This design was run with modified .lib files in place of the original ASAP7 PDK's. Gate delays, capacitances and power were changed (see the excerpt below), so these are not the results of the original ASAP7. The PDK's .lef, .gds and wire RC files are unchanged.

$ cat src/rtl/bop_multi_tracker.sv
// Buffer-overflow protection: tracks contiguous store runs, commits long
// runs to a circular range table and flags suspicious loads against it.
module bop_multi_tracker #(
  parameter int          NUM_TRACK = 2,
  parameter int          DEPTH     = 8,
  parameter int          MIN_RUN   = 16,
  parameter int          TIMEOUT   = 6,
  parameter int          BIG_RUN   = 100,
  parameter logic [31:0] EXCL_MASK = 32'h0000_0104
) (
  input  logic                         clk_i,
  input  logic                         rst_ni,
  input  logic                         instr_valid_i,
  input  logic                         en_i,
  input  logic [31:0]                  pc_i,
  input  logic                         is_store_i,
  input  logic                         is_load_i,
  input  logic [1:0]                   size_i,
  input  logic [4:0]                   rs1_i,
  input  logic [4:0]                   rd_i,
  input  logic [31:0]                  addr_i,
  input  logic                         clr_i,
  output logic                         hit_o,
  output logic                         alarm_o,
  output logic [1:0]                   alarm_cause_o,
  output logic [$clog2(DEPTH+1)-1:0]   entries_o,
  output logic                         busy_o
);

  localparam int PW = $clog2(DEPTH);
  localparam int EW = $clog2(DEPTH+1);

  typedef enum logic [1:0] {T_IDLE, T_ACTIVE, T_RETIRE} tst_e;

  tst_e        st_q   [NUM_TRACK];
  tst_e        st_d   [NUM_TRACK];
  logic [31:0] beg_q  [NUM_TRACK];
  logic [31:0] beg_d  [NUM_TRACK];
  logic [31:0] nxt_q  [NUM_TRACK];
  logic [31:0] nxt_d  [NUM_TRACK];
  logic [31:0] cnt_q  [NUM_TRACK];
  logic [31:0] cnt_d  [NUM_TRACK];
  logic [3:0]  tmr_q  [NUM_TRACK];
  logic [3:0]  tmr_d  [NUM_TRACK];
  logic        shv_q  [NUM_TRACK];
  logic        shv_d  [NUM_TRACK];
  logic [31:0] sbeg_q [NUM_TRACK];
  logic [31:0] sbeg_d [NUM_TRACK];
  logic [31:0] snxt_q [NUM_TRACK];
  logic [31:0] snxt_d [NUM_TRACK];
  logic [31:0] scnt_q [NUM_TRACK];
  logic [31:0] scnt_d [NUM_TRACK];

  logic        tv_q   [DEPTH];
  logic        tv_d   [DEPTH];
  logic [31:0] ts_q   [DEPTH];
  logic [31:0] ts_d   [DEPTH];
  logic [31:0] tl_q   [DEPTH];
  logic [31:0] tl_d   [DEPTH];
  logic [31:0] tlen_q [DEPTH];
  logic [31:0] tlen_d [DEPTH];
  logic        tbig_q [DEPTH];
  logic        tbig_d [DEPTH];

  logic [PW-1:0] wr_ptr_q, wr_ptr_d;
  logic [EW-1:0] ent_q, ent_d;
  logic [31:0]   last_pc_q, last_pc_d;
  logic [4:0]    lrd_q, lrd_d;
  logic          lrdv_q, lrdv_d;
  logic          alarm_q, alarm_d;
  logic [1:0]    cause_q, cause_d;

  logic                 acc, trk, age, ldv, wl, bl;
  logic                 hit, first_big, chain, fbr;
  logic [31:0]          sz;
  logic [NUM_TRACK-1:0] ext_sel, alc_sel, ev_sel, cm_sel;
  logic                 ext_any, alc_any, ev_any, cm_any, best_v;
  logic [3:0]           best_t;
  logic [31:0]          w_beg, w_nxt, w_cnt;
  logic                 busy;

  always_comb begin
    st_d     = st_q;
    beg_d    = beg_q;
    nxt_d    = nxt_q;
    cnt_d    = cnt_q;
    tmr_d    = tmr_q;
    shv_d    = shv_q;
    sbeg_d   = sbeg_q;
    snxt_d   = snxt_q;
    scnt_d   = scnt_q;
    tv_d     = tv_q;
    ts_d     = ts_q;
    tl_d     = tl_q;
    tlen_d   = tlen_q;
    tbig_d   = tbig_q;
    wr_ptr_d = wr_ptr_q;
    ent_d    = ent_q;
    last_pc_d = last_pc_q;
    lrd_d    = lrd_q;
    lrdv_d   = lrdv_q;
    alarm_d  = alarm_q;
    cause_d  = cause_q;

    acc = instr_valid_i && !clr_i && (pc_i != last_pc_q);
    sz  = 32'd1 << size_i;
    trk = acc && en_i && is_store_i && (size_i != 2'd3)
          && !EXCL_MASK[rs1_i];
    age = acc && en_i;
    ldv = acc && is_load_i && (size_i != 2'd3);
    wl  = ldv && (size_i == 2'd2);
    bl  = ldv && (size_i == 2'd0);

    ext_sel = '0;
    ext_any = 1'b0;
    for (int i = 0; i < NUM_TRACK; i++) begin
      // a retiring tracker's shadow run may keep growing while it drains
      if (trk && !ext_any &&
          ((st_q[i] == T_ACTIVE && nxt_q[i] == addr_i) ||
           (st_q[i] == T_RETIRE && shv_q[i] && snxt_q[i] == addr_i))) begin
        ext_sel[i] = 1'b1;
        ext_any    = 1'b1;
      end
    end

    alc_sel = '0;
    alc_any = 1'b0;
    for (int i = 0; i < NUM_TRACK; i++) begin
      if (trk && !ext_any && !alc_any && st_q[i] == T_IDLE) begin
        alc_sel[i] = 1'b1;
        alc_any    = 1'b1;
      end
    end

    ev_sel = '0;
    best_v = 1'b0;
    best_t = '0;
    for (int i = 0; i < NUM_TRACK; i++) begin
      if (trk && !ext_any && !alc_any && st_q[i] == T_ACTIVE &&
          (!best_v || tmr_q[i] < best_t)) begin
        best_v    = 1'b1;
        best_t    = tmr_q[i];
        ev_sel    = '0;
        ev_sel[i] = 1'b1;
      end
    end
    ev_any = best_v;

    cm_sel = '0;
    cm_any = 1'b0;
    w_beg  = '0;
    w_nxt  = '0;
    w_cnt  = '0;
    for (int i = 0; i < NUM_TRACK; i++) begin
      if (!cm_any && st_q[i] == T_RETIRE) begin
        cm_sel[i] = 1'b1;
        cm_any    = 1'b1;
        w_beg     = beg_q[i];
        w_nxt     = nxt_q[i];
        w_cnt     = cnt_q[i];
      end
    end

    for (int i = 0; i < NUM_TRACK; i++) begin
      if (ext_sel[i]) begin
        if (st_q[i] == T_ACTIVE) begin
          nxt_d[i] = addr_i + sz;
          cnt_d[i] = cnt_q[i] + sz;
          tmr_d[i] = 4'(TIMEOUT);
        end else begin
          snxt_d[i] = addr_i + sz;
          scnt_d[i] = scnt_q[i] + sz;
        end
      end else if (alc_sel[i]) begin
        st_d[i]  = T_ACTIVE;
        beg_d[i] = addr_i;
        nxt_d[i] = addr_i + sz;
        cnt_d[i] = sz;
        tmr_d[i] = 4'(TIMEOUT);
      end else if (ev_any && ev_sel[i]) begin
        st_d[i]   = T_RETIRE;
        shv_d[i]  = 1'b1;
        sbeg_d[i] = addr_i;
        snxt_d[i] = addr_i + sz;
        scnt_d[i] = sz;
      end else if (age && st_q[i] == T_ACTIVE) begin
        if (tmr_q[i] == 4'd0) st_d[i] = T_RETIRE;
        else                  tmr_d[i] = tmr_q[i] - 4'd1;
      end
      if (cm_sel[i]) begin
        if (shv_d[i]) begin
          st_d[i]  = T_ACTIVE;
          beg_d[i] = sbeg_d[i];
          nxt_d[i] = snxt_d[i];
          cnt_d[i] = scnt_d[i];
          tmr_d[i] = 4'(TIMEOUT);
          shv_d[i] = 1'b0;
        end else begin
          st_d[i] = T_IDLE;
        end
      end
    end

    if (cm_any && w_cnt > 32'(MIN_RUN)) begin
      tv_d[wr_ptr_q]   = 1'b1;
      ts_d[wr_ptr_q]   = w_beg;
      tl_d[wr_ptr_q]   = w_nxt - 32'd1;
      tlen_d[wr_ptr_q] = w_cnt;
      tbig_d[wr_ptr_q] = w_cnt > 32'(BIG_RUN);
      wr_ptr_d         = wr_ptr_q + 1'b1;
      if (ent_q != EW'(DEPTH)) ent_d = ent_q + 1'b1;
    end

    hit       = 1'b0;
    first_big = 1'b0;
    for (int e = 0; e < DEPTH; e++) begin
      if (tv_q[e] && ts_q[e] <= addr_i && addr_i <= tl_q[e]) hit = 1'b1;
      if (tv_q[e] && addr_i == ts_q[e] && tlen_q[e] > 32'd8)
        first_big = 1'b1;
    end

    chain = wl && hit && lrdv_q && (rs1_i == lrd_q);
    fbr   = bl && first_big;
    if (wl) begin
      lrdv_d = hit;
      if (hit) lrd_d = rd_i;
    end
    if (!alarm_q && (chain || fbr)) begin
      alarm_d = 1'b1;
      cause_d = chain ? 2'd1 : 2'd2;
    end
    if (acc) last_pc_d = pc_i;

    if (clr_i) begin
      for (int i = 0; i < NUM_TRACK; i++) begin
        st_d[i]   = T_IDLE;
        beg_d[i]  = '0;
        nxt_d[i]  = '0;
        cnt_d[i]  = '0;
        tmr_d[i]  = '0;
        shv_d[i]  = 1'b0;
        sbeg_d[i] = '0;
        snxt_d[i] = '0;
        scnt_d[i] = '0;
      end
      for (int e = 0; e < DEPTH; e++) begin
        tv_d[e]   = 1'b0;
        ts_d[e]   = '0;
        tl_d[e]   = '0;
        tlen_d[e] = '0;
        tbig_d[e] = 1'b0;
      end
      wr_ptr_d = '0;
      ent_d    = '0;
      lrd_d    = '0;
      lrdv_d   = 1'b0;
      alarm_d  = 1'b0;
      cause_d  = 2'd0;
    end
  end

  always_ff @(posedge clk_i or negedge rst_ni) begin
    if (!rst_ni) begin
      for (int i = 0; i < NUM_TRACK; i++) begin
        st_q[i]   <= T_IDLE;
        beg_q[i]  <= '0;
        nxt_q[i]  <= '0;
        cnt_q[i]  <= '0;
        tmr_q[i]  <= '0;
        shv_q[i]  <= 1'b0;
        sbeg_q[i] <= '0;
        snxt_q[i] <= '0;
        scnt_q[i] <= '0;
      end
      for (int e = 0; e < DEPTH; e++) begin
        tv_q[e]   <= 1'b0;
        ts_q[e]   <= '0;
        tl_q[e]   <= '0;
        tlen_q[e] <= '0;
        tbig_q[e] <= 1'b0;
      end
      wr_ptr_q  <= '0;
      ent_q     <= '0;
      last_pc_q <= '0;
      lrd_q     <= '0;
      lrdv_q    <= 1'b0;
      alarm_q   <= 1'b0;
      cause_q   <= 2'd0;
    end else begin
      st_q      <= st_d;
      beg_q     <= beg_d;
      nxt_q     <= nxt_d;
      cnt_q     <= cnt_d;
      tmr_q     <= tmr_d;
      shv_q     <= shv_d;
      sbeg_q    <= sbeg_d;
      snxt_q    <= snxt_d;
      scnt_q    <= scnt_d;
      tv_q      <= tv_d;
      ts_q      <= ts_d;
      tl_q      <= tl_d;
      tlen_q    <= tlen_d;
      tbig_q    <= tbig_d;
      wr_ptr_q  <= wr_ptr_d;
      ent_q     <= ent_d;
      last_pc_q <= last_pc_d;
      lrd_q     <= lrd_d;
      lrdv_q    <= lrdv_d;
      alarm_q   <= alarm_d;
      cause_q   <= cause_d;
    end
  end

  always_comb begin
    busy = 1'b0;
    for (int i = 0; i < NUM_TRACK; i++)
      if (st_q[i] != T_IDLE) busy = 1'b1;
  end

  assign hit_o         = hit;
  assign alarm_o       = alarm_q;
  assign alarm_cause_o = cause_q;
  assign entries_o     = ent_q;
  assign busy_o        = busy;

endmodule

$ cat config.mk
export PLATFORM = asap7
export DESIGN_NAME = bop_multi_tracker
export DESIGN_NICKNAME = d
export VERILOG_FILES = /design/src/rtl/bop_multi_tracker.sv
export SDC_FILE = /design/constraint.sdc
export NUM_CORES = 2
export LEC_CHECK = 0
export ABC_AREA = 1
export BUFFER_PORTS_ARGS = -buffer_cell BUFx2_ASAP7_75t_R
export CAP_MARGIN = 20
export CELL_PAD_IN_SITES_DETAIL_PLACEMENT = 0
export CELL_PAD_IN_SITES_GLOBAL_PLACEMENT = 2
export CORE_ASPECT_RATIO = 1.75
export CORE_MARGIN = 1
export CORE_UTILIZATION = 30
export CORNER = TC
export CTS_CLUSTER_SIZE = 24
export DETAILED_ROUTE_END_ITERATION = 12
export PLACE_DENSITY = 0.65
export SYNTH_ARGS = -nofsm -noshare
export SYNTH_HDL_FRONTEND = slang
export SYNTH_SLANG_ARGS = --single-unit
export TC_NLDM_LIB_FILES = /design/modified/asap7sc7p5t_AO_RVT_TT_nldm_211120.lib /design/modified/asap7sc7p5t_INVBUF_RVT_TT_nldm_220122.lib /design/modified/asap7sc7p5t_OA_RVT_TT_nldm_211120.lib /design/modified/asap7sc7p5t_SIMPLE_RVT_TT_nldm_211120.lib /design/modified/asap7sc7p5t_SEQ_RVT_TT_nldm_220123.lib
$ cat constraint.sdc
# times in ps, capacitances in fF
create_clock -name clk_i -period 590 [get_ports clk_i]
set_input_delay 118 -clock clk_i [delete_from_list [all_inputs] [get_ports clk_i]]
set_output_delay 118 -clock clk_i [all_outputs]
set_load 2 [all_outputs]
$ cat asap7_excerpts/config.mk
# From asap7/config.mk (excerpt)
# The design's config.mk overrides what is set with ?=.
export DONT_USE_CELLS          = *x1p*_ASAP7* *xp*_ASAP7*
export DONT_USE_CELLS          += SDF* ICG*
export IO_PLACER_H             ?= M4
export IO_PLACER_V             ?= M5
export MIN_ROUTING_LAYER       ?= M2
export MIN_CLK_ROUTING_LAYER   ?= M4
export MAX_ROUTING_LAYER       ?= M7
$ cat asap7_excerpts/tech.lef
# From asap7/lef/asap7_tech_1x_201209.lef (excerpt)
LAYER M1
  TYPE ROUTING ;
  DIRECTION VERTICAL ;
  PITCH 0.036 ;
  WIDTH 0.018 ;
END M1
LAYER M2
  TYPE ROUTING ;
  DIRECTION HORIZONTAL ;
  WIDTH 0.018 ;
  PITCH 0.045 0.036 ;
END M2
LAYER M3
  TYPE ROUTING ;
  DIRECTION VERTICAL ;
  PITCH 0.036 ;
  WIDTH 0.018 ;
END M3
LAYER M4
  TYPE ROUTING ;
  DIRECTION HORIZONTAL ;
  PITCH 0.048 ;
  WIDTH 0.024 ;
END M4
LAYER M5
  TYPE ROUTING ;
  DIRECTION VERTICAL ;
  PITCH 0.048 ;
  WIDTH 0.024 ;
END M5
LAYER M6
  TYPE ROUTING ;
  DIRECTION HORIZONTAL ;
  PITCH 0.064 ;
  WIDTH 0.032 ;
END M6
LAYER M7
  TYPE ROUTING ;
  DIRECTION VERTICAL ;
  PITCH 0.064 ;
  WIDTH 0.032 ;
  TYPE ROUTING ;
  DIRECTION VERTICAL ;
END M7
# From asap7/lef/asap7sc7p5t_28_R_1x_220121a.lef (excerpt)
SITE asap7sc7p5t
  CLASS CORE ;
  SIZE 0.054 BY 0.270 ;
END asap7sc7p5t
$ cat asap7_excerpts/setRC.tcl
# From asap7/setRC.tcl (excerpt)
# Resistance in kohm and capacitance in fF, per um of wire. Final timing uses extracted values instead.
set_layer_rc -layer M2 -resistance 4.62311E-02 -capacitance 1.84542E-01
set_layer_rc -layer M3 -resistance 3.63251E-02 -capacitance 1.53955E-01
set_layer_rc -layer M4 -resistance 2.03083E-02 -capacitance 1.89434E-01
set_layer_rc -layer M5 -resistance 1.93005E-02 -capacitance 1.71593E-01
set_layer_rc -layer M6 -resistance 1.18619E-02 -capacitance 1.76146E-01
set_layer_rc -layer M7 -resistance 1.25311E-02 -capacitance 1.47030E-01
set_wire_rc -signal -resistance 3.23151E-02 -capacitance 1.73323E-01
set_wire_rc -clock -resistance 5.13971E-02 -capacitance 1.44549E-01
$ cat asap7_excerpts/modified/cells.lib
/* modified .lib: these are not the original PDK's values */
/* Excerpt of the modified library that the flow read. It holds, for a selection of cell families,
   the type with the most total area after synthesis. Some cells of the worst setup path after
   synthesis are included. Some of that path's arcs have their delay table, with only the index
   points near the path's slews and loads. Where several tables fit an arc's edges, the slowest sets
   its delay; tables that set no delay on this path are left out. The other tables are samples, cut
   to their first index points. All files have the units and conditions of the first. Everything
   else is left out. */
/* /design/modified/asap7sc7p5t_AO_RVT_TT_nldm_211120.lib (modified) */
library (asap7sc7p5t_AO_RVT_TT_nldm_211120) {
  delay_model : table_lookup;
  capacitive_load_unit (1,ff);
  leakage_power_unit : "1pW";
  time_unit : "1ps";
  voltage_unit : "1V";
  nom_voltage : 0.7;
  lu_table_template (delay_template_7x7_x1) {
    variable_1 : input_net_transition;
    variable_2 : total_output_net_capacitance;
  }
  cell (AO22x1_ASAP7_75t_R) {
    area : 0.13122;
    leakage_power () {
      value : 73.4823;
    }
    pin (Y) {
      direction : output;
      function : "(A1 * A2) + (B1 * B2)";
      timing () {
        related_pin : "A1";
        timing_sense : positive_unate;
        timing_type : combinational;
        cell_rise (delay_template_7x7_x1) {
          index_1 ("5, 10");
          index_2 ("0.72, 1.44");
          values ( \
            "28.7084, 33.611", \
            "30.3257, 35.2246" \
          );
        }
      }
    }
    pin (A1) {
      direction : input;
      capacitance : 0.57486;
      rise_capacitance : 0.57486;
      fall_capacitance : 0.574013;
    }
    pin (A2) {
      direction : input;
      capacitance : 0.629207;
      rise_capacitance : 0.622559;
      fall_capacitance : 0.629207;
    }
    pin (B1) {
      direction : input;
      capacitance : 0.611275;
      rise_capacitance : 0.611275;
      fall_capacitance : 0.603047;
    }
    pin (B2) {
      direction : input;
      capacitance : 0.652101;
      rise_capacitance : 0.652101;
      fall_capacitance : 0.651788;
    }
  }
}
/* /design/modified/asap7sc7p5t_INVBUF_RVT_TT_nldm_220122.lib (modified) */
library (asap7sc7p5t_INVBUF_RVT_TT_nldm_211120) {
  lu_table_template (delay_template_7x7_x1) {
    variable_1 : input_net_transition;
    variable_2 : total_output_net_capacitance;
  }
  cell (BUFx2_ASAP7_75t_R) {
    area : 0.0729;
    leakage_power () {
      value : 81.8556;
    }
    pin (Y) {
      direction : output;
      function : "A";
      timing () {
        related_pin : "A";
        timing_sense : positive_unate;
        timing_type : combinational;
        cell_fall (delay_template_7x7_x1) {
          index_1 ("5, 10, 20, 40, 80, 160");
          index_2 ("5.76, 11.52");
          values ( \
            "35.0825, 47.7609", \
            "37.3194, 49.9985", \
            "41.9403, 54.753", \
            "50.7045, 63.4347", \
            "63.012, 75.8797", \
            "80.1241, 93.3168" \
          );
        }
      }
    }
    pin (A) {
      direction : input;
      capacitance : 0.630449;
      rise_capacitance : 0.630449;
      fall_capacitance : 0.630391;
    }
  }
  cell (INVx1_ASAP7_75t_R) {
    area : 0.04374;
    leakage_power () {
      value : 32.7416;
    }
    pin (Y) {
      direction : output;
      function : "!A";
      timing () {
        related_pin : "A";
        timing_sense : negative_unate;
        timing_type : combinational;
        cell_fall (delay_template_7x7_x1) {
          index_1 ("20, 40");
          index_2 ("0.72, 1.44, 2.88");
          values ( \
            "12.0263, 15.9154, 21.898", \
            "15.7901, 21.2089, 29.254" \
          );
        }
      }
    }
    pin (A) {
      direction : input;
      capacitance : 0.923693;
      rise_capacitance : 0.923693;
      fall_capacitance : 0.923274;
    }
  }
}
/* /design/modified/asap7sc7p5t_OA_RVT_TT_nldm_211120.lib (modified) */
library (asap7sc7p5t_OA_RVT_TT_nldm_211120) {
  lu_table_template (delay_template_7x7_x1) {
    variable_1 : input_net_transition;
    variable_2 : total_output_net_capacitance;
  }
  power_lut_template (power_template_7x7_x1) {
    variable_1 : input_transition_time;
    variable_2 : total_output_net_capacitance;
  }
  cell (OAI21x1_ASAP7_75t_R) {
    area : 0.11664;
    pin (Y) {
      direction : output;
      function : "(!A1 * !A2) + (!B)";
      timing () {
        related_pin : "A2";
        timing_sense : negative_unate;
        timing_type : combinational;
        cell_rise (delay_template_7x7_x1) {
          index_1 ("10, 20");
          index_2 ("0.72, 1.44");
          values ( \
            "9.82036, 12.2093", \
            "11.893, 14.4553" \
          );
        }
      }
    }
    pin (A1) {
      direction : input;
      capacitance : 1.44612;
      rise_capacitance : 1.44612;
      fall_capacitance : 1.42617;
    }
    pin (A2) {
      direction : input;
      capacitance : 1.23825;
      rise_capacitance : 1.23825;
      fall_capacitance : 1.23815;
    }
    pin (B) {
      direction : input;
      capacitance : 1.6259;
      rise_capacitance : 1.62312;
      fall_capacitance : 1.6259;
    }
  }
  cell (OAI22x1_ASAP7_75t_R) {
    area : 0.1458;
    leakage_power () {
      value : 63.3398;
    }
    pin (Y) {
      direction : output;
      function : "(!A1 * !A2) + (!B1 * !B2)";
      internal_power () {
        related_pin : "B2";
        when : "(!A1 * A2 * !B1)";
        rise_power (power_template_7x7_x1) {
          index_1 ("5, 10, 20");
          index_2 ("0.72, 1.44");
          values ( \
            "0.459456, 0.460459", \
            "0.452183, 0.452358", \
            "0.446056, 0.448477" \
          );
        }
      }
    }
    pin (A1) {
      direction : input;
      capacitance : 1.39135;
      rise_capacitance : 1.37049;
      fall_capacitance : 1.39135;
    }
    pin (A2) {
      direction : input;
      capacitance : 1.57066;
      rise_capacitance : 1.57066;
      fall_capacitance : 1.56818;
    }
    pin (B1) {
      direction : input;
      capacitance : 1.27237;
      rise_capacitance : 1.27019;
      fall_capacitance : 1.27237;
    }
    pin (B2) {
      direction : input;
      capacitance : 1.45833;
      rise_capacitance : 1.45833;
      fall_capacitance : 1.43819;
    }
  }
}
/* /design/modified/asap7sc7p5t_SIMPLE_RVT_TT_nldm_211120.lib (modified) */
library (asap7sc7p5t_SIMPLE_RVT_TT_nldm_211120) {
  lu_table_template (delay_template_7x7_x1) {
    variable_1 : input_net_transition;
    variable_2 : total_output_net_capacitance;
  }
  power_lut_template (power_template_7x7_x1) {
    variable_1 : input_transition_time;
    variable_2 : total_output_net_capacitance;
  }
  cell (AND2x2_ASAP7_75t_R) {
    area : 0.08748;
    leakage_power () {
      value : 52.4251;
    }
    pin (Y) {
      direction : output;
      function : "(A * B)";
    }
    pin (A) {
      direction : input;
      capacitance : 0.497826;
      rise_capacitance : 0.497826;
      fall_capacitance : 0.484206;
    }
    pin (B) {
      direction : input;
      capacitance : 0.542112;
      rise_capacitance : 0.541806;
      fall_capacitance : 0.542112;
    }
  }
  cell (AND3x1_ASAP7_75t_R) {
    area : 0.08748;
    pin (Y) {
      direction : output;
      function : "(A * B * C)";
      timing () {
        related_pin : "A";
        timing_sense : positive_unate;
        timing_type : combinational;
        cell_rise (delay_template_7x7_x1) {
          index_1 ("5, 10");
          index_2 ("0.72, 1.44, 2.88");
          values ( \
            "19.0558, 22.3465, 27.9742", \
            "20.1831, 23.515, 29.078" \
          );
        }
      }
    }
    pin (A) {
      direction : input;
      capacitance : 0.607448;
      rise_capacitance : 0.606775;
      fall_capacitance : 0.607448;
    }
    pin (B) {
      direction : input;
      capacitance : 0.569605;
      rise_capacitance : 0.569605;
      fall_capacitance : 0.557334;
    }
    pin (C) {
      direction : input;
      capacitance : 0.568859;
      rise_capacitance : 0.568859;
      fall_capacitance : 0.555455;
    }
  }
  cell (MAJx2_ASAP7_75t_R) {
    area : 0.13122;
    leakage_power () {
      value : 66.8579;
    }
    pin (Y) {
      direction : output;
      function : "(A * B) + (A * C) + (B * C)";
      timing () {
        related_pin : "A";
        timing_sense : positive_unate;
        timing_type : combinational;
        cell_rise (delay_template_7x7_x1) {
          index_1 ("5, 10");
          index_2 ("1.44, 2.88, 5.76");
          values ( \
            "25.2955, 29.7842, 37.4055", \
            "27.0174, 31.4971, 39.1181" \
          );
        }
      }
    }
    pin (A) {
      direction : input;
      capacitance : 0.65738;
      rise_capacitance : 0.656979;
      fall_capacitance : 0.65738;
    }
    pin (B) {
      direction : input;
      capacitance : 1.24048;
      rise_capacitance : 1.23065;
      fall_capacitance : 1.24048;
    }
    pin (C) {
      direction : input;
      capacitance : 1.05491;
      rise_capacitance : 1.05491;
      fall_capacitance : 1.054;
    }
  }
  cell (NAND2x1_ASAP7_75t_R) {
    area : 0.08748;
    leakage_power () {
      value : 62.9525;
    }
    pin (Y) {
      direction : output;
      function : "(!A) + (!B)";
      timing () {
        related_pin : "B";
        timing_sense : negative_unate;
        timing_type : combinational;
        cell_fall (delay_template_7x7_x1) {
          index_1 ("10, 20, 40");
          index_2 ("0.72, 1.44, 2.88");
          values ( \
            "7.41079, 9.3498, 13.1172", \
            "9.29638, 11.929, 16.1486", \
            "11.7424, 15.3783, 21.0821" \
          );
        }
      }
    }
    pin (A) {
      direction : input;
      capacitance : 1.37635;
      rise_capacitance : 1.37635;
      fall_capacitance : 1.32602;
    }
    pin (B) {
      direction : input;
      capacitance : 1.37656;
      rise_capacitance : 1.37449;
      fall_capacitance : 1.37656;
    }
  }
  cell (NOR2x1_ASAP7_75t_R) {
    area : 0.08748;
    leakage_power () {
      value : 44.3139;
    }
    pin (Y) {
      direction : output;
      function : "(!A * !B)";
      internal_power () {
        related_pin : "B";
        rise_power (power_template_7x7_x1) {
          index_1 ("5, 10");
          index_2 ("0.72, 1.44");
          values ( \
            "0.250889, 0.255806", \
            "0.242935, 0.250501" \
          );
        }
      }
    }
    pin (A) {
      direction : input;
      capacitance : 1.08147;
      rise_capacitance : 1.04084;
      fall_capacitance : 1.08147;
    }
    pin (B) {
      direction : input;
      capacitance : 1.09855;
      rise_capacitance : 1.09855;
      fall_capacitance : 1.09589;
    }
  }
  cell (NOR3x1_ASAP7_75t_R) {
    area : 0.16038;
    pin (Y) {
      direction : output;
      function : "(!A * !B * !C)";
      timing () {
        related_pin : "C";
        timing_sense : negative_unate;
        timing_type : combinational;
        cell_rise (delay_template_7x7_x1) {
          index_1 ("10, 20");
          index_2 ("0.72, 1.44, 2.88, 5.76");
          values ( \
            "10.2507, 12.463, 16.8199, 25.457", \
            "12.0053, 14.2942, 18.669, 27.3316" \
          );
        }
      }
    }
    pin (A) {
      direction : input;
      capacitance : 1.42111;
      rise_capacitance : 1.42111;
      fall_capacitance : 1.41778;
    }
    pin (B) {
      direction : input;
      capacitance : 1.38047;
      rise_capacitance : 1.32513;
      fall_capacitance : 1.38047;
    }
    pin (C) {
      direction : input;
      capacitance : 1.33402;
      rise_capacitance : 1.27283;
      fall_capacitance : 1.33402;
    }
  }
  cell (OR3x1_ASAP7_75t_R) {
    area : 0.08748;
    leakage_power () {
      value : 41.4903;
    }
    pin (Y) {
      direction : output;
      function : "(A) + (B) + (C)";
      timing () {
        related_pin : "A";
        timing_sense : positive_unate;
        timing_type : combinational;
        cell_rise (delay_template_7x7_x1) {
          index_1 ("5, 10, 20");
          index_2 ("0.72, 1.44");
          values ( \
            "14.236, 17.5105", \
            "16.029, 19.2973", \
            "19.1053, 22.3815" \
          );
        }
      }
    }
    pin (A) {
      direction : input;
      capacitance : 0.774877;
      rise_capacitance : 0.774877;
      fall_capacitance : 0.77213;
    }
    pin (B) {
      direction : input;
      capacitance : 0.724511;
      rise_capacitance : 0.709683;
      fall_capacitance : 0.724511;
    }
    pin (C) {
      direction : input;
      capacitance : 0.724886;
      rise_capacitance : 0.708675;
      fall_capacitance : 0.724886;
    }
  }
  cell (TIEHIx1_ASAP7_75t_R) {
    area : 0.04374;
    leakage_power () {
      value : 0.324428;
    }
    pin (H) {
      direction : output;
      function : "1";
    }
  }
  cell (XOR2x2_ASAP7_75t_R) {
    area : 0.16038;
    leakage_power () {
      value : 150.756;
    }
    pin (Y) {
      direction : output;
      function : "(A * !B) + (!A * B)";
      timing () {
        related_pin : "B";
        timing_sense : negative_unate;
        timing_type : combinational;
        when : "A";
        cell_rise (delay_template_7x7_x1) {
          index_1 ("40, 80, 160");
          index_2 ("1.44, 2.88");
          values ( \
            "39.6903, 43.1992", \
            "47.3215, 50.7685", \
            "58.191, 61.6621" \
          );
        }
      }
    }
    pin (A) {
      direction : input;
      capacitance : 1.18788;
      rise_capacitance : 1.0825;
      fall_capacitance : 1.18788;
    }
    pin (B) {
      direction : input;
      capacitance : 1.25392;
      rise_capacitance : 1.25392;
      fall_capacitance : 1.24399;
    }
  }
}
/* /design/modified/asap7sc7p5t_SEQ_RVT_TT_nldm_220123.lib (modified) */
library (asap7sc7p5t_SEQ_RVT_TT_nldm_220123) {
  lu_table_template (delay_template_7x7) {
    variable_1 : input_net_transition;
    variable_2 : total_output_net_capacitance;
  }
  power_lut_template (passive_power_template_7x1) {
    variable_1 : input_transition_time;
  }
  cell (DFFASRHQNx1_ASAP7_75t_R) {
    area : 0.37908;
    leakage_power () {
      value : 144.278;
    }
    pin (QN) {
      direction : output;
      function : "IQN";
      timing () {
        related_pin : "CLK";
        timing_sense : non_unate;
        timing_type : rising_edge;
        cell_rise (delay_template_7x7) {
          index_1 ("5, 10");
          index_2 ("0.72, 1.44, 2.88");
          values ( \
            "45.6445, 50.2606, 57.8514", \
            "47.1795, 51.7941, 59.3901" \
          );
        }
      }
    }
    pin (CLK) {
      direction : input;
      capacitance : 0.661946;
      rise_capacitance : 0.661946;
      fall_capacitance : 0.659367;
      internal_power () {
        when : "(!D * !RESETN * !SETN * !QN)";
        rise_power (passive_power_template_7x1) {
          index_1 ("5, 10, 20");
          values ( \
            "0.355129, 0.351264, 0.344773" \
          );
        }
      }
    }
    pin (D) {
      direction : input;
      capacitance : 0.803201;
      rise_capacitance : 0.803201;
      fall_capacitance : 0.79902;
    }
    pin (RESETN) {
      direction : input;
      capacitance : 1.0579;
      rise_capacitance : 1.0579;
      fall_capacitance : 1.05437;
    }
    pin (SETN) {
      direction : input;
      capacitance : 1.54361;
      rise_capacitance : 1.54045;
      fall_capacitance : 1.54361;
    }
    ff (IQN,IQNN) {
      clear : "!SETN";
      clocked_on : "CLK";
      next_state : "!D";
      preset : "!RESETN";
    }
  }
}
The following results are with the modified .lib, not the original.
== After elaboration in Yosys (flattened, before gate mapping) ==
Memory sizes are Yosys's and may differ from the RTL's.
Index checks and enable logic that the tools add are counted.

* Reductions and logical operators: 104
* Bitwise logic cells: 2
* Order comparisons: 29
* Shift-type cells: 1
* Muxes and demuxes: 166
* Equality and inequality tests: 23
* $add $sub $neg: 10

{| class="wikitable"
|+ Operator list
! operator !! number
|-
| $mux 32 || 57
|-
| $mux 256 || 6
|-
| $bwmux 256 || 3
|-
| $le 32x32->1 || 16
|-
| $eq 32x32->1 || 12
|-
| $mux 64 || 6
|-
| $gt 32x4->1 const B || 8
|-
| $add 32x32->32 || 5
|-
| $demux 32 s3 || 1
|-
| $mux 4 || 21
|-
| $logic_and 1x1->1 || 71
|-
| $mux 1 || 46
|-
| $mux 2 || 17
|-
| $gt 32x5->1 const B || 1
|-
| $ne 32x32->1 || 1
|-
| $shl 1x2->32 const A || 1
|-
| $sub 32x1->32 const B || 1
|-
| $mux 8 || 3
|-
| $reduce_bool 5->1 || 4
|-
| $mux 5 || 3
|-
| $reduce_bool 2->1 || 7
|-
| $logic_not 1->1 || 9
|-
| $logic_not 4->1 || 2
|-
| $or 8x8->8 || 1
|-
| other kinds (20) || 33
|}

* Memories kept: 1
* Memory bits (read-only): 32
* Bits in registers: 1222
* Bits of input ports: 83

{| class="wikitable"
|+ Memories
! memory !! words !! width !! rd ports !! clocked after memory_dff !! wr ports !! line !! text
|-
| (no name shown) || 32 || 1 || 1 || 0 || 0 || 108 || <nowiki>&& !EXCL_MASK[rs1_i];</nowiki>
|}

== Logic depth before layout (Yosys ltp) ==
* Word-level depth: 36
* Gate-level depth with buffers: 23
* Gate-level depth less buffers: 21

== Least setup slack after synthesis ==
OpenSTA, ideal clock, no wires.

* Path type: in2out
* From: input port addr_i[31]
* To: output port hit_o
* Arrival time: 505.6 ps
* Stages on the path: 16
* Slack: -33.6 ps
* Required time: 472.0 ps
* Path through: BUFx2 > BUFx2 > BUFx2 > XOR2x2 > AND3x1 > NAND2x1 > NOR3x1 > INVx1 > OAI21x1 > NOR2x1 > OAI21x1 > NOR2x1 > NOR2x1 > NAND2x1 > NOR2x1 > INVx1

* Longest elaborated chain between the ends: 11
* Elaborated cells between the ends (all ways): 40
* Those cells by class: order compare: 16; mux: 8; reduce/logical: 16

{| class="wikitable"
|+ RTL lines
! element !! line !! text
|-
| start: declaration || 21 || <nowiki>input logic [31:0] addr_i,</nowiki>
|-
| $le 32x32->1 || 217 || <nowiki>if (tv_q[e] && ts_q[e] <= addr_i && addr_i <= tl_q[e]) hit = 1'b1;</nowiki>
|-
| $logic_and 1x1->1 (2 in series) || 217 ||
|-
| $mux 1 (7 in series) || 217 ||
|-
| $mux 1 * || 217 ||
|-
| end: declaration || 23 || <nowiki>output logic hit_o,</nowiki>
|}

Every way passes the cells marked *; elsewhere a longest branch is shown, timed or not.

== Final worst setup path ==
* From: input port addr_i[10]
* To: output port hit_o

The elaborated chain is that of the path after synthesis.

== The excerpt's cells in the synthesized netlist ==
{| class="wikitable"
|+ Instances and area
! cell type !! number !! total area (um^2)
|-
| DFFASRHQNx1 || 1222 || 463.236
|-
| NOR2x1 || 1221 || 106.813
|-
| OAI22x1 || 527 || 76.837
|-
| NAND2x1 || 680 || 59.486
|-
| OAI21x1 || 375 || 43.740
|-
| INVx1 || 887 || 38.797
|-
| AND2x2 || 419 || 36.654
|-
| XOR2x2 || 227 || 36.406
|-
| BUFx2 || 419 || 30.545
|-
| AND3x1 || 349 || 30.531
|-
| AO22x1 || 217 || 28.475
|-
| NOR3x1 || 118 || 18.925
|-
| MAJx2 || 77 || 10.104
|-
| OR3x1 || 90 || 7.873
|-
| TIEHIx1 || 1 || 0.044
|-
| other types (31) || 1682 || 193.302
|-
| all cells || 8511 || 1181.767
|}

== Worst setup path after synthesis, arc by arc ==
OpenSTA, ideal clock, no wires.

* Path type: in2out
* Input arrival: 118.0 ps

{| class="wikitable"
|+ Arc by arc
! cell type !! timing arc !! transitions !! input transition (ps) !! fanout !! output load (fF) !! cell delay (ps) !! output arrival (ps)
|-
| BUFx2 || A -> Y || fall -> fall || 0.0 || 9 || 7.77 || 37.3 || 155.3
|-
| BUFx2 || A -> Y || fall -> fall || 39.6 || 10 || 11.21 || 62.6 || 217.8
|-
| BUFx2 || A -> Y || fall -> fall || 54.7 || 10 || 11.26 || 67.4 || 285.3
|-
| XOR2x2 || B -> Y || fall -> rise || 55.4 || 1 || 0.61 || 40.6 || 325.9
|-
| AND3x1 || A -> Y || rise -> rise || 9.3 || 2 || 2.30 || 26.7 || 352.6
|-
| NAND2x1 || B -> Y || rise -> fall || 22.7 || 2 || 2.42 || 15.4 || 368.0
|-
| NOR3x1 || C -> Y || fall -> rise || 19.2 || 2 || 2.30 || 16.8 || 384.7
|-
| INVx1 || A -> Y || rise -> fall || 23.6 || 1 || 1.43 || 16.8 || 401.5
|-
| OAI21x1 || A1 -> Y || fall -> rise || 18.2 || 1 || 1.10 || 13.4 || 415.0
|-
| NOR2x1 || B -> Y || rise -> fall || 16.2 || 1 || 1.24 || 9.7 || 424.7
|-
| OAI21x1 || A2 -> Y || fall -> rise || 10.9 || 1 || 1.10 || 11.3 || 435.9
|-
| NOR2x1 || B -> Y || rise -> fall || 16.1 || 1 || 1.10 || 9.2 || 445.2
|-
| NOR2x1 || B -> Y || fall -> rise || 10.2 || 1 || 1.37 || 9.5 || 454.7
|-
| NAND2x1 || B -> Y || rise -> fall || 12.8 || 1 || 1.10 || 9.0 || 463.7
|-
| NOR2x1 || B -> Y || fall -> rise || 10.5 || 4 || 4.68 || 19.4 || 483.2
|-
| INVx1 || A -> Y || rise -> fall || 33.7 || 1 || 2.00 || 22.4 || 505.6
|}

* Arrival time: 505.6 ps
* Required time: 472.0 ps
* Slack: -33.6 ps

The following results are with the modified .lib, not the original.
==> results.cfg <==
[detailed_routing]
wl_m4_mm = 2.758
m2Wirelength_mm = 14.05
dr_wl_m3_mm = 26.58
vias = 92870
wl_mm = 45.38
top_layer = M7
ant_nets = 0
initialDrtViolationCount = 1625
wl_per_cell_um = 3.946
via_per_inst = 8.077
drcViolationCount = 0
first_pass_iters = 7

[critical_path]
r2r_slack_ps = -31
max_stage_delay_ps = 70
reg2reg_from = st_q[3]
crit_path_frequent_cell = NOR2x1
worstPathRequired_ps = 472
r2r_cells = 17
cp.arrival_ps = 530
worstSetupPathType = in2out
slowest_stage = BUFx24
reg2reg_to = ts_q[245]
start_kind = input port
cp-end-kind = primary output
timing.critical_path.cells = BUFx4f > BUFx24 > BUFx6f > NOR2x1 > BUFx3 > AO21x1 > NOR2x1 > OAI21x1 > NOR2x1 > NOR2x1 > NOR2x1 > OAI21x1 > NOR2x1 > NOR2x1 > NAND2x1 > NOR2x1 > INVx1 > BUFx3
worstPathMaxFanout = 11

[die]
ios = 92
core_um2 = 3930
die_h_um = 85.03
rows = 307
die-area_um2 = 4204
start_util_pct = 30.07
die_width_um = 49.44

[yosys]
ys.flop_type = DFFASRHQNx1
synth-adder-area-share_pct = 0.9241
synth_comb_area_leader = simple AND/OR/NAND/NOR gates
ys.warnings.count = 1
synth_common_cells = 1,222 x DFFASRHQNx1, 1,221 x NOR2x1, 887 x INVx1
ys_ff_latch = 1222
synth_area_leader_cell = DFFASRHQNx1
synth-simple-area-share_pct = 25.73
syn_inst = 8511
syn_area_um2 = 1182
yosysMostFrequentCell = DFFASRHQNx1
synth_area_per_cell_um2 = 0.1389
synth_top_area_share_pct = 39.20
synth_cell_types = 46
synth-compound-area-share_pct = 22.59
synthXorXnorAreaFrac_pct = 4.397
synthTopCellsByArea = DFFASRHQNx1 39%, NOR2x1 9.0%, OAI22x1 6.5%
postSynth.asyncResetShare_pct = 100.0
ys_seq_area_share_pct = 39.20

[layout]
insertedDiodeCount = 0
nFillCells = 18570
reg_top3 = tl_q: 256 flops, tlen_q: 256 flops, ts_q: 256 flops
layout-area-overhead-vs-synth_pct = 20.29
nets = 10770
drive_above_1_share_pct = 31.03

[cts]
clk_pin_slew_worst_paths_ps = 27
cts.sinks = 1222
clockRootBuffer = BUFx16f
numCtsBuffers = 67
cts_tree = done
clock_path_buffers = 3
htree_levels = 3
clock_latency_ps = 161

[power_and_ir_drop]
peakVddDrop_uv = 3150
leakagePower_nw = 617.2
pwr_density_cell_nw_per_um2 = 4579

[global_route]
grt_pass1_wl_mm = 59.90
grt_max_degree = 78
grt_pass1_vias = 80790
track_usage_pct = 12.30
grt-ovfl-total = 0

[sta]
hold_viol = 0
tightest_slew_ps = 294.9
timing.setup.tns_ps = -1080
fin_skew_ps = 22.88
rsz0062_at_grt = true
slew_headroom_pct = 7.846
slew_violations = 0
layout_min_cycle_time_ps = 647.6
max_freq_ghz = 1.544
setup_viol = 105
period_share_pct = 109.8
holdWs_ps = 40.17
timing.final.ws_setup_ps = -57.56

[min_path]
min_to = sbeg_q[38]
hold_path.class = in2reg
worstHoldStart = addr_i[6]
worstHoldPathCells = 3

[placed_design]
place_congestion = 0.6251
hpwl_mm = 34.69
portBuffers = 91

[run_status]
violations = negative setup slack
outcome = finished, violations left

[run]
maxCapViolations = 0
==> what timing repair did <==
item,in CTS,in global routing
setup buffers,66,75
hold buffers,65,0
endpoints found under the hold margin,47,0
pin swaps,44,35
setup endpoints to repair,594,370
cloned,27,37
resized for setup,201,216
==> metal layers <==
layer  global-route usage [%]  vias up
M1                          -    31730
M2                      22.92    55520
M3                      30.65     5036
M4                      1.384      568
M5                      3.623        6
M6                          0        4
M7                    0.05048        -
==> critical path: cells and delay by family <==
| kind | cells | cell delay, ps |
|---|---|---|
| buf+inv | 6 | 203 |
| simple gates | 9 | 110 |
| compound gates | 3 | 63 |
==> area by class of cell <==
type	instances	area, µm²	share of cell area [%]
clock buffer	94	33.48	2.355
clock inverter	24	3.047	0.2144
inverter	910	41.95	2.951
multi-input combinational	5841	636.7	44.79
sequential	1222	463.2	32.59
tap	768	22.39	1.575
tie	1222	53.45	3.760
timing repair buffer	1413	166.8	11.73
timing repair inverter	4	0.4666	0.03282
==> logic make-up (layout without fill, tap and decap cells) <==
family | Yosys count | in the layout
simple gates | 3258 | 3261
buf+inv | 1450 | 2445
compound gates | 2175 | 2175
flops | 1222 | 1222
fa+ha+maj | 81 | 81
xor+xnor | 324 | 324
other cells | 1 | 1222
==> cell usage in the layout (no fill, tap or decap), types with 198 or more instances in the layout <==
| cell type | n |
|---|---|
| OA21x2 | 478 |
| AND2x2 | 417 |
| OA22x2 | 241 |
| INVx1 | 867 |
| OAI21x1 | 375 |
| BUFx3 | 837 |
| BUFx6f | 314 |
| DFFASRHQNx1 | 1222 |
| AO22x1 | 208 |
| NAND2x1 | 673 |
| AO21x1 | 198 |
| TIEHIx1 | 1222 |
| XOR2x2 | 227 |
| AND3x1 | 345 |
| NOR2x1 | 1215 |
| OAI22x1 | 527 |
==> metrics by stage <==
stage,area (µm²),instances,utilization [%],setup WS (ps),total power (W)
floorplan,1235,9732,-,-11.24,0.003024
global placement,1338,11130,34.06,-90.76,0.003453
detailed placement,1338,11130,34.06,-91.41,0.003460
CTS,1400,11400,35.64,-76.55,0.006460
global route,1422,11500,36.17,-69.64,0.006644
finish,1422,11500,36.17,-57.56,0.006509
==> worst max-delay path by stage <==
stage               start                to  slack [ps]  depth (start not counted)
4_1_cts          ts_q[61]             hit_o         -77                         16
5_1_grt          ts_q[61]             hit_o         -70                         16
3_5_place_dp   addr_i[14]  alarm_cause_o[1]         -91                         21
6_report       addr_i[10]             hit_o         -58                         18
2_1_floorplan   addr_i[7]             hit_o         -11                         16
3_3_place_gp   addr_i[14]             hit_o         -91                         17
==> report_power, final <==
part | total [W] | internal [W] | leakage (nW) | switching [W]
clock network | 0.00297 | 0.00176 | 34.1 | 0.00122
logic | 0.00152 | 0.000635 | 496 | 0.000883
registers | 0.00202 | 0.00193 | 86.9 | 0.0000850
total | 0.00651 | 0.00433 | 617 | 0.00218
No activity file was read; power rests on OpenSTA's default activity.
